$ cat config.mk
export PLATFORM = ihp-sg13g2
export DESIGN_NAME = data_ram_arbiter
export DESIGN_NICKNAME = d
export VERILOG_FILES = /design/src/rtl/data_ram_arbiter.sv
export SDC_FILE = /design/constraint.sdc
export NUM_CORES = 1
export LEC_CHECK = 0
export ABC_AREA = 0
export BUFFER_PORTS_ARGS = -buffer_cell sg13g2_buf_2
export CAP_MARGIN = 5
export CORE_MARGIN = 22
export CORE_UTILIZATION = 25
export CTS_CLUSTER_SIZE = 7
export DETAILED_ROUTE_END_ITERATION = 8
export GPL_TIMING_DRIVEN = 0
export PLACE_DENSITY = 0.63
export SYNTH_ARGS = -nofsm -noshare
export SYNTH_HDL_FRONTEND = slang
export SYNTH_SLANG_ARGS = --single-unit
$ cat constraint.sdc
create_clock -name clock -period 0.8 [get_ports clock]
set_clock_uncertainty 0.05 [all_clocks]
set_input_delay 0.04 -clock clock [delete_from_list [all_inputs] [get_ports clock]]
set_output_delay 0.04 -clock clock [all_outputs]
set_load 0.05 [all_outputs]
$ cat src/rtl/data_ram_arbiter.sv
// data_ram_arbiter: shares the single-port data RAM between the CPU data port
// and the host/loader port. CPU has priority each cycle, a host lock holds the
// RAM for a bounded burst, and read data returns one cycle after acceptance.
// Optional feature macro: ARB_STARVE_GUARD_EN (host starvation guard).
module data_ram_arbiter #(
  parameter int unsigned ADDR_SIZE = 18,
  parameter int unsigned WORD_SIZE = 18,
  parameter int unsigned MAX_WAIT  = 4,
  parameter int unsigned BURST_MAX = 16
) (
  input  logic                 clock,
  input  logic                 reset,
  input  logic                 cpu_req,
  input  logic                 cpu_we,
  input  logic [ADDR_SIZE-1:0] cpu_addr,
  input  logic [WORD_SIZE-1:0] cpu_wdata,
  output logic                 cpu_gnt,
  output logic [WORD_SIZE-1:0] cpu_rdata,
  output logic                 cpu_rvalid,
  input  logic                 host_req,
  input  logic                 host_we,
  input  logic [ADDR_SIZE-1:0] host_addr,
  input  logic [WORD_SIZE-1:0] host_wdata,
  output logic                 host_gnt,
  output logic [WORD_SIZE-1:0] host_rdata,
  output logic                 host_rvalid,
  input  logic                 host_lock,
  output logic                 ram_we,
  output logic [ADDR_SIZE-1:0] ram_addr,
  output logic [WORD_SIZE-1:0] ram_din,
  input  logic [WORD_SIZE-1:0] ram_dout
);

  localparam int unsigned BURST_W = $clog2(BURST_MAX + 1);

  typedef enum logic {
    ST_OPEN   = 1'b0,
    ST_LOCKED = 1'b1
  } state_e;

  state_e             state_q, state_d;
  logic [BURST_W-1:0] burst_cnt_q, burst_cnt_d;
  logic               cpu_rvalid_q, cpu_rvalid_d;
  logic               host_rvalid_q, host_rvalid_d;
  logic               guard_trip;

`ifdef ARB_STARVE_GUARD_EN
  localparam int unsigned WAIT_W = $clog2(MAX_WAIT + 1);

  logic [WAIT_W-1:0] wait_cnt_q, wait_cnt_d;

  assign guard_trip = (wait_cnt_q == WAIT_W'(MAX_WAIT));

  // Count consecutive denied host cycles, saturating; any grant or idle clears
  always_comb begin
    wait_cnt_d = '0;
    if (host_req && !host_gnt) begin
      if (wait_cnt_q != WAIT_W'(MAX_WAIT)) begin
        wait_cnt_d = wait_cnt_q + WAIT_W'(1);
      end else begin
        wait_cnt_d = wait_cnt_q;
      end
    end
  end

  // Starvation counter register
  always_ff @(posedge clock) begin
    if (!reset) begin
      wait_cnt_q <= '0;
    end else begin
      wait_cnt_q <= wait_cnt_d;
    end
  end
`else
  assign guard_trip = 1'b0;
`endif

  // Same-cycle grant: lock owner first, then tripped guard, then CPU, then host
  always_comb begin
    cpu_gnt  = 1'b0;
    host_gnt = 1'b0;
    if (reset) begin
      if (state_q == ST_LOCKED) begin
        host_gnt = host_req;
      end else if (host_req && guard_trip) begin
        host_gnt = 1'b1;
      end else if (cpu_req) begin
        cpu_gnt = 1'b1;
      end else begin
        host_gnt = host_req;
      end
    end
  end

  // RAM drive from the granted port, all zero when idle
  always_comb begin
    ram_we   = 1'b0;
    ram_addr = '0;
    ram_din  = '0;
    if (cpu_gnt) begin
      ram_we   = cpu_we;
      ram_addr = cpu_addr;
      ram_din  = cpu_wdata;
    end else if (host_gnt) begin
      ram_we   = host_we;
      ram_addr = host_addr;
      ram_din  = host_wdata;
    end
  end

  // Lock FSM next state, burst length and read-owner tracking
  always_comb begin
    state_d       = state_q;
    burst_cnt_d   = burst_cnt_q;
    cpu_rvalid_d  = cpu_req & cpu_gnt & ~cpu_we;
    host_rvalid_d = host_req & host_gnt & ~host_we;
    case (state_q)
      ST_OPEN: begin
        if (host_req && host_gnt && host_lock) begin
          state_d     = ST_LOCKED;
          burst_cnt_d = BURST_W'(1);
        end
      end
      ST_LOCKED: begin
        if (!host_lock || (burst_cnt_q == BURST_W'(BURST_MAX))) begin
          state_d     = ST_OPEN;
          burst_cnt_d = '0;
        end else begin
          burst_cnt_d = burst_cnt_q + BURST_W'(1);
        end
      end
      default: begin
        state_d     = ST_OPEN;
        burst_cnt_d = '0;
      end
    endcase
  end

  // State and read-owner registers, synchronous active-low reset
  always_ff @(posedge clock) begin
    if (!reset) begin
      state_q       <= ST_OPEN;
      burst_cnt_q   <= '0;
      cpu_rvalid_q  <= 1'b0;
      host_rvalid_q <= 1'b0;
    end else begin
      state_q       <= state_d;
      burst_cnt_q   <= burst_cnt_d;
      cpu_rvalid_q  <= cpu_rvalid_d;
      host_rvalid_q <= host_rvalid_d;
    end
  end

  // A read accepted just before reset asserts must not be reported
  assign cpu_rvalid  = cpu_rvalid_q & reset;
  assign host_rvalid = host_rvalid_q & reset;
  assign cpu_rdata   = ram_dout;
  assign host_rdata  = ram_dout;

endmodule

==> reports/results.ini, run 1 <==
[sta]
drv_slew = 0
tightest_slew_ns = 0.1866
period_needed_ns = 1.181
relSlewSlack_pct = 92.56
whs_ns = 0.03641
fanout_violations = 0
setup_slack_ns = -0.3810
rsz0062_at_grt = yes
setup_viol = 45
final_hold_viol_count = 0
period_share_pct = 147.6
max_freq_ghz = 0.8467

[critical_path]
crit_fanout = 8
startpoint_type = register
worst_setup_path_end_kind = output port
critPathMaxStageDelay_ns = 0.19
cpMostUsedCell = buf_16
r2r_slack_ns = -0.14
rr_endpoint = cpu_rvalid_q
timing.rr.start = state_q
path_cells = nor2b_2 -> and2_2 -> buf_16 -> buf_16 -> buf_16 -> buf_16 -> a22oi_1 -> inv_2 -> buf_8
worst_ep_required_time_ns = 0.71
r2r_cells = 6
worstSetupPathType = register to output port
cp-startpoint = state_q
cp.arrival_ns = 1.09
slowest_stage = dfrbpq_2

[status]
status = finished, violations left
violations = setup timing

[pwr]
leakage_nw = 223.5
clockPowerShare_pct = 12.1
power_density_nw_per_um2 = 420.7
p_comb_share_pct = 60.7
pwr-share-seq_pct = 27.2
p_switching_uw = 721.9
swShare_pct = 35.38
vdd_drop_max_uv = 5624
p_int_mw = 1.318

[cts]
cts_tree = built
htreeDepth = 1
insertion_delay_ns = 0.16
cts_made_buffers = 3
path_clk_slew_ns = 0.04
cts_sinks = 8
clk_path_buf_depth = 2
cts_root_buffer = buf_4

[drt]
drt-metal2-wl_um = 5395
routed.top_layer = Metal4
ant_nets = 0
wl_per_cell_um = 27.17
drc = 0
metal4_wirelength_um = 189
viasPerCell = 4.548
drt_iter0_markers = 55
metal3_length_um = 4387
vias = 1669
drt_pass1_iterations = 4
routed_wirelength_um = 9972

[global_routing]
gr-total-overflow = 0
antenna_found_initial = 0
grt_pass1_wl_um = 13350
grt_pass1_vias = 1711
grt_usage_pct = 7.243
grt_max_degree = 9

[logic_synthesis]
ys_top_cells_by_area = a22oi_1, dfrbpq_1, buf_1
yosysTopAreaCell = a22oi_1
yosys.area.top_type_share_pct = 21.04
yosysSeqAreaShare_pct = 20.55
netlist_area_um2 = 1909
avgSynthCellArea_um2 = 11.23
ys_warn_count = 1
ys_types = 21
synth_cells = 170
synth.most_common_cell = inv_1
synth_flop_cell = dfrbpq_1
ys_ff_latch = 8
synth_common_cells = inv_1, a22oi_1, buf_1, dfrbpq_1

[run]
maxCapViolations = 0

[hold_path]
hold_end = host_rvalid_q
min_from = host_req
hold_path_class = primary input to register
hold-path-cell-count = 3

[placed_design]
hpwl_um = 8025
io_buffers = 155
place.gp.congestion = 0.6176
place_ws_ns = -0.6541

[floorplan]
io_pins = 174
tapCellCount = 0
fp.dieH_um = 131.4
core_um2 = 7225
start_util_pct = 26.42
die_area_um2 = 17260
rows = 22
die_x_um = 131.4

[cells_and_area]
drive_gt1_share_pct = 64.31
area_growth_pct = 154.1
nets = 465
insertedDiodeCount = 0

cell families after synthesis:
kind of cell    synth area share, %
compound gates                28.46
buf+inv                       38.05
flops                         20.55
other cells                  0.3805
simple gates                  12.56
cells in the final DEF (no fill, tap or decap):
| cell | Yosys | layout |
|---|---|---|
| nor3_2 | 0 | 1 |
| buf_1 | 36 | 47 |
| nand4_1 | 1 | 1 |
| inv_1 | 41 | 4 |
| a22oi_1 | 37 | 37 |
| buf_4 | 0 | 3 |
| and2_2 | 0 | 1 |
| buf_8 | 6 | 49 |
| nor2b_2 | 1 | 1 |
| dlygate4sd3_1 | 0 | 2 |
| a21oi_1 | 7 | 5 |
| nor4_2 | 1 | 1 |
| and2_1 | 4 | 3 |
| nor3_1 | 3 | 2 |
| inv_2 | 0 | 37 |
| nand2_1 | 2 | 2 |
| or3_1 | 4 | 4 |
| dfrbpq_1 | 8 | 3 |
| a21oi_2 | 1 | 3 |
| buf_16 | 2 | 14 |
| tiehi | 1 | 8 |
| nor2b_1 | 3 | 3 |
| buf_2 | 1 | 120 |
| o21ai_1 | 7 | 7 |
| nand3_1 | 3 | 3 |
| nor2_2 | 1 | 1 |
| dfrbpq_2 | 0 | 5 |
worst max path at each step:
| stage | to | depth (start not counted) | slack [ns] |
|---|---|---|---|
| floorplan | ram_addr[3] | 7 | -0.07 |
| global placement | ram_din[15] | 8 | -0.18 |
| detailed placement | ram_addr[1] | 10 | -0.65 |
| CTS | ram_addr[1] | 10 | -0.39 |
| global route | ram_addr[1] | 9 | -0.42 |
| finish | ram_addr[1] | 9 | -0.38 |
power by group through the flow:
stage / logic (mW) / clock network [mW] / registers, mW
2_1_floorplan: 0.570 / 0 / 0.560
3_3_place_gp: 0.881 / 0 / 0.561
3_5_place_dp: 0.895 / 0 / 0.561
4_1_cts: 1.21 / 0.249 / 0.555
5_1_grt: 1.29 / 0.267 / 0.554
6_report: 1.24 / 0.247 / 0.554
what timing repair did:
action | CTS | global route
hold buffers | 2 | 0
endpoints found under the hold margin | 2 | 0
resized for setup | 124 | 9
setup endpoints to repair | 45 | 46
pin swaps | 29 | 12
setup buffers | 16 | 8
layout make-up:
cell class / instances / area [um2]
fillers: 345 / 2375
repair buffers: 188 / 2754
tie cells: 8 / 58.06
multi-input cells: 75 / 803.8
plain buffers: 43 / 491.7
clock buffers: 4 / 50.80
flip-flops and latches: 8 / 401.0
inverters: 41 / 290.3
state kept, by name, indices dropped and copies added (netlist names):
| name | cells |
|---|---|
| burst_cnt_q | 5 |
| cpu_rvalid_q | 1 |
| host_rvalid_q | 1 |
| state_q | 1 |
critical path, delay by kind of cell, from the launching register on:
family | cells | cell delay [ns]
AO/OA/AOI/OAI | 1 | 0.08
buffers and inverters | 6 | 0.40
flip-flops | 1 | 0.19
AND/OR/NAND/NOR | 2 | 0.25
per-layer routing:
layer	track usage [%]	up-vias
Metal5	0	-
Metal1	-	925
Metal4	0.4295	0
Metal2	17.50	724
Metal3	11.77	20
per-stage QoR:
step                      setup TNS [ns]  std cells  cell area, um2  util, %  power (mW)
after global placement            -5.568        332            3440    47.61       1.442
after CTS                         -13.65        362            4763    65.92       2.018
after global routing              -15.35        367            4850    67.13       2.110
after floorplan                   -1.166        177            2034        -       1.130
after detailed placement          -15.52        340            3498    48.42       1.456
final                             -13.26        367            4850    67.13       2.040
Power figures use the tool's default switching activity.
==> inputs of run 2 (changes only) <==
==> constraint.sdc (replaced) <==
create_clock -name clock -period 0.8 [get_ports clock]
set_clock_uncertainty 0.05 [all_clocks]
set_input_delay 0.04 -clock clock [delete_from_list [all_inputs] [get_ports clock]]
set_output_delay 0.04 -clock clock [all_outputs]
set_load 0.1 [all_outputs]
==> run 2 against run 1 <==
The flow still finishes with violations (setup timing); utilization rose by 15 points; fmax is 14% lower; sequential cell count stayed put; routed wire length increased by 38%; first-iteration DRC count increased to 3.7 times the previous value; design area is 22% higher; combinational power increased by 58%; sequential power about the same; worst setup slack worse by 0.19 ns; largest power group unchanged; highest routed layer unchanged.
==> reports/results.ini, run 2 (synthesis gave the netlist of run 1 again) <==
[status]
status = finished, violations left
violations = setup timing

[hold_path]
min_from = host_lock
hold_path_class = primary input to register

[cells_and_area]
drive_gt1_share_pct = 62.24
nFillCells = 226
final_core_util_pct = 81.64
insertedDiodeCount = 0
area_growth_pct = 209.0
most-common-layout-cells = buf_2, buf_1, buf_16
stdcell_area_um2 = 5899
top_register = burst_cnt_q
layout_commonest_cell = buf_2
largest_register_ffs = 5
nets = 483

[global_routing]
grt_max_degree = 9
grt_pass1_wl_um = 18320
grt_pass1_vias = 2047
antenna_found_initial = 0
gr-total-overflow = 0
grt_usage_pct = 10.20

[cts]
cts_tree = built
cts_sinks = 8
clk_path_buf_depth = 2
cts_root_buffer = buf_4
insertion_delay_ns = 0.16
path_clk_slew_ns = 0.04
cts_made_buffers = 3
htreeDepth = 1

[placed_design]
place.gp.congestion = 0.6484
hpwl_um = 8352
io_buffers = 155
place_ws_ns = -0.7366
place_area_um2 = 3654

[sta]
rsz0062_at_grt = yes
fanout_violations = 0
setup_viol = 47
period_needed_ns = 1.368
relSlewSlack_pct = 90.88
setup_slack_ns = -0.5679
drv_slew = 0
period_share_pct = 171.0
max_freq_ghz = 0.7310
tightest_slew_ns = 0.2286
final_hold_viol_count = 0

[critical_path]
startpoint_type = register
worstSetupPathType = register to output port
worst_setup_path_end_kind = output port
timing.rr.start = state_q
crit_fanout = 8
cp-startpoint = state_q
cp.arrival_ns = 1.28
worst_ep_required_time_ns = 0.71

[drt]
vias = 2062
viasPerCell = 5.370
routed_wirelength_um = 13760
drt_pass1_iterations = 4
ant_nets = 0
drt_iter0_markers = 201
drc = 0
wl_per_cell_um = 35.83

[run]
maxCapViolations = 0

[floorplan]
fp.dieH_um = 131.4
rows = 22
core_um2 = 7225
die_x_um = 131.4
io_pins = 174
start_util_pct = 26.42
die_area_um2 = 17260
tapCellCount = 0

[pwr]
vdd_drop_max_uv = 4751
leakage_nw = 199.9
finalPower_mw = 2.747
power_density_nw_per_um2 = 465.7

==> run 2: changes by cell type in the layout (fill, tap and decap cells not counted), sizes merged <==
cell	change
buf	+17
==> run 2: path summary, 6_finish.rpt <==
path                         end  slack [ns]  cells past startpoint
hold reg to reg   burst_cnt_q[3]        0.28                      2
setup / recovery     ram_addr[3]       -0.57                     11
hold / removal           state_q        0.05                      3
setup reg to reg   host_rvalid_q       -0.50                     14
==> run 2: final cells by class <==
class	count	area (um2)	area share, %
timing repair buffer	208	3698	62.69
multi-input combinational	75	829.2	14.06
clock buffer	3	43.55	0.7382
tie	8	58.06	0.9843
sequential	8	401.0	6.798
buffer	41	444.5	7.536
inverter	41	424.6	7.198
==> run 2: layer usage <==
layer	vias up	routed length (um)	global-route usage, %
Metal3	98	5088	13.25
Metal1	960	-	-
Metal2	1004	7671	28.40
Metal5	-	0	0
Metal4	0	997	1.208
==> run 2: what timing repair did <==
item                                    CTS  global route
hold buffers                              2             0
setup buffers                            44            12
pin swaps                                35            28
hold endpoints to repair                  2             0
gates resized for setup                 167            12
endpoints found under the setup margin   45            47
==> run 2: report_power, final <==
group	internal [mW]	switching, mW
Sequential	0.551	0.00242
Combinational	0.844	1.12
Clock	0.137	0.0956
==> run 2: critical path, stage by stage (launching register included) <==
cell,delay [ns]
dfrbpq_2,0.19
nor2b_2,0.04
buf_2,0.08
and2_1,0.09
buf_8,0.09
buf_16,0.07
buf_16,0.07
buf_16,0.07
buf_16,0.07
a22oi_1,0.17
inv_4,0.07
buf_16,0.09
==> run 2: per-stage QoR <==
stage / hold WS [ns] / std cells / TNS (ns)
floorplan: 0.04278 / 177 / -2.892
global placement: 0.1153 / 332 / -9.730
detailed placement: 0.1178 / 340 / -19.56
CTS: 0.02344 / 387 / -15.28
global route: 0.04554 / 384 / -22.95
finish: 0.05482 / 384 / -20.47
==> inputs of run 3 (changes only) <==
--- a/config.mk
+++ b/config.mk
@@ -14,6 +14,7 @@
 export DETAILED_ROUTE_END_ITERATION = 8
 export GPL_TIMING_DRIVEN = 0
 export PLACE_DENSITY = 0.63
+export SETUP_SLACK_MARGIN = 0.3
 export SYNTH_ARGS = -nofsm -noshare
 export SYNTH_HDL_FRONTEND = slang
 export SYNTH_SLANG_ARGS = --single-unit
==> run 3 against run 2 <==
The run ends with hold timing, setup timing unresolved; cell count down 4.7%; design area down 1.4%; fmax rose by 8.2%; sequential power hardly changed; combinational power down 2%; die area is the same; critical path type unchanged.
==> reports/results.ini, run 3 (synthesis gave the netlist of run 1 again) <==
[floorplan]
start_util_pct = 26.42
io_pins = 174
rows = 22
die_area_um2 = 17260
core_um2 = 7225
tapCellCount = 0
die_x_um = 131.4
fp.dieH_um = 131.4

[sta]
max_freq_ghz = 0.7913
period_needed_ns = 1.264
rsz0062_at_grt = yes
setup_viol = 46
relSlewSlack_pct = 91.21
fanout_violations = 0
setup_slack_ns = -0.4638
period_share_pct = 158.0
drv_slew = 0
tightest_slew_ns = 0.2203
final_hold_viol_count = 2
whs_ns = -0.04972

[global_routing]
grt_usage_pct = 9.109
gr-total-overflow = 0
grt_pass1_wl_um = 16420
antenna_found_initial = 0
grt_pass1_vias = 1909
grt_max_degree = 9

[cells_and_area]
stdcell_count = 366
largest_register_ffs = 5
area_growth_pct = 204.7
final_core_util_pct = 80.49
insertedDiodeCount = 0
nets = 464
layout_commonest_cell = buf_2
multiInputGateArea_um2 = 800.2
drive_gt1_share_pct = 64.48
seq_area_um2 = 399.2
stdcell_area_um2 = 5815
top_register = burst_cnt_q
most-common-layout-cells = buf_2, buf_16, buf_1
nFillCells = 250

[critical_path]
worstSetupPathType = register to output port
startpoint_type = register
worst_ep_required_time_ns = 0.71
cp.arrival_ns = 1.17
crit_fanout = 8
worst_setup_path_end_kind = output port

[pwr]
pwr-share-seq_pct = 20.3
clockPowerShare_pct = 9.3
p_comb_share_pct = 70.3
leakage_nw = 202.3
power_density_nw_per_um2 = 469.7
vdd_drop_max_uv = 4635
swShare_pct = 43.57
p_switching_mw = 1.190
p_int_mw = 1.541

[drt]
routed_wirelength_um = 11970
vias = 1866
drc = 0
drt_pass1_iterations = 4
drt_iter0_markers = 192
wl_per_cell_um = 32.69
ant_nets = 0
viasPerCell = 5.098

[placed_design]
io_buffers = 155
place_area_um2 = 3658
hpwl_um = 8731
place.gp.congestion = 0.6356
placed_cells = 340
place_ws_ns = -0.7444

[cts]
htreeDepth = 1
cts_made_buffers = 3
cts_root_buffer = buf_4
path_clk_slew_ns = 0.04
cts_tree = built
cts_sinks = 8
insertion_delay_ns = 0.17
clk_path_buf_depth = 2

[run]
maxCapViolations = 0

[status]
violations = hold timing, setup timing
status = finished, violations left

[hold_path]
hold_path_class = primary input to register

-- run 3: what timing repair did --
action	in CTS	in global routing
pin swaps	26	17
resized for setup	166	0
setup buffers	20	2
hold endpoints to repair	2	2
setup endpoints to repair	49	49
-- run 3: layout make-up --
cell class	count	area share, %
repair buffers	185	60.44
multi-input cells	75	13.76
plain buffers	45	9.766
inverters	41	7.301
flip-flops and latches	8	6.864
tie cells	8	0.9984
clock buffers	4	0.8736
-- run 3: stage by stage --
stage / power, mW / setup TNS (ns)
finish: 2.731 / -16.39
global route: 2.804 / -19.36
CTS: 2.701 / -14.60
detailed placement: 1.878 / -19.52
global placement: 1.863 / -9.637
floorplan: 1.546 / -2.880
-- run 3: final timing paths --
| kind | from | slack (ns) | cells past startpoint | to |
|---|---|---|---|---|
| min reg2reg | burst_cnt_q[3] | 0.28 | 2 | burst_cnt_q[3] |
| max | state_q | -0.46 | 10 | ram_din[12] |
| min | cpu_we | -0.05 | 2 | cpu_rvalid_q |
| max reg2reg | burst_cnt_q[0] | -0.18 | 5 | burst_cnt_q[3] |
-- run 3: power groups by stage --
| stage | combinational (mW) | clock [mW] | sequential [mW] |
|---|---|---|---|
| global placement | 1.30 | 0 | 0.561 |
| floorplan | 0.986 | 0 | 0.560 |
| finish | 1.92 | 0.255 | 0.555 |
| global route | 1.97 | 0.278 | 0.555 |
| CTS | 1.89 | 0.255 | 0.554 |
| detailed placement | 1.32 | 0 | 0.561 |
-- run 3: routing by layer --
layer	wire length (um)	up-vias	part of all wire, %	global-route usage (%)
Metal1	-	921	-	-
Metal2	7006	854	59	26.01
Metal3	4402	87	37	12.17
Metal4	548	4	4.6	0
Metal5	8	-	0.067	0
-- run 3: critical path, cell delays in order (launching register included) --
cell and delay [ns]:
dfrbpq_2 0.20, nor2b_2 0.05, and2_1 0.09, buf_8 0.09, buf_16 0.07, buf_16 0.07, buf_16 0.07, buf_16 0.07
a22oi_1 0.14, inv_4 0.07, buf_16 0.09
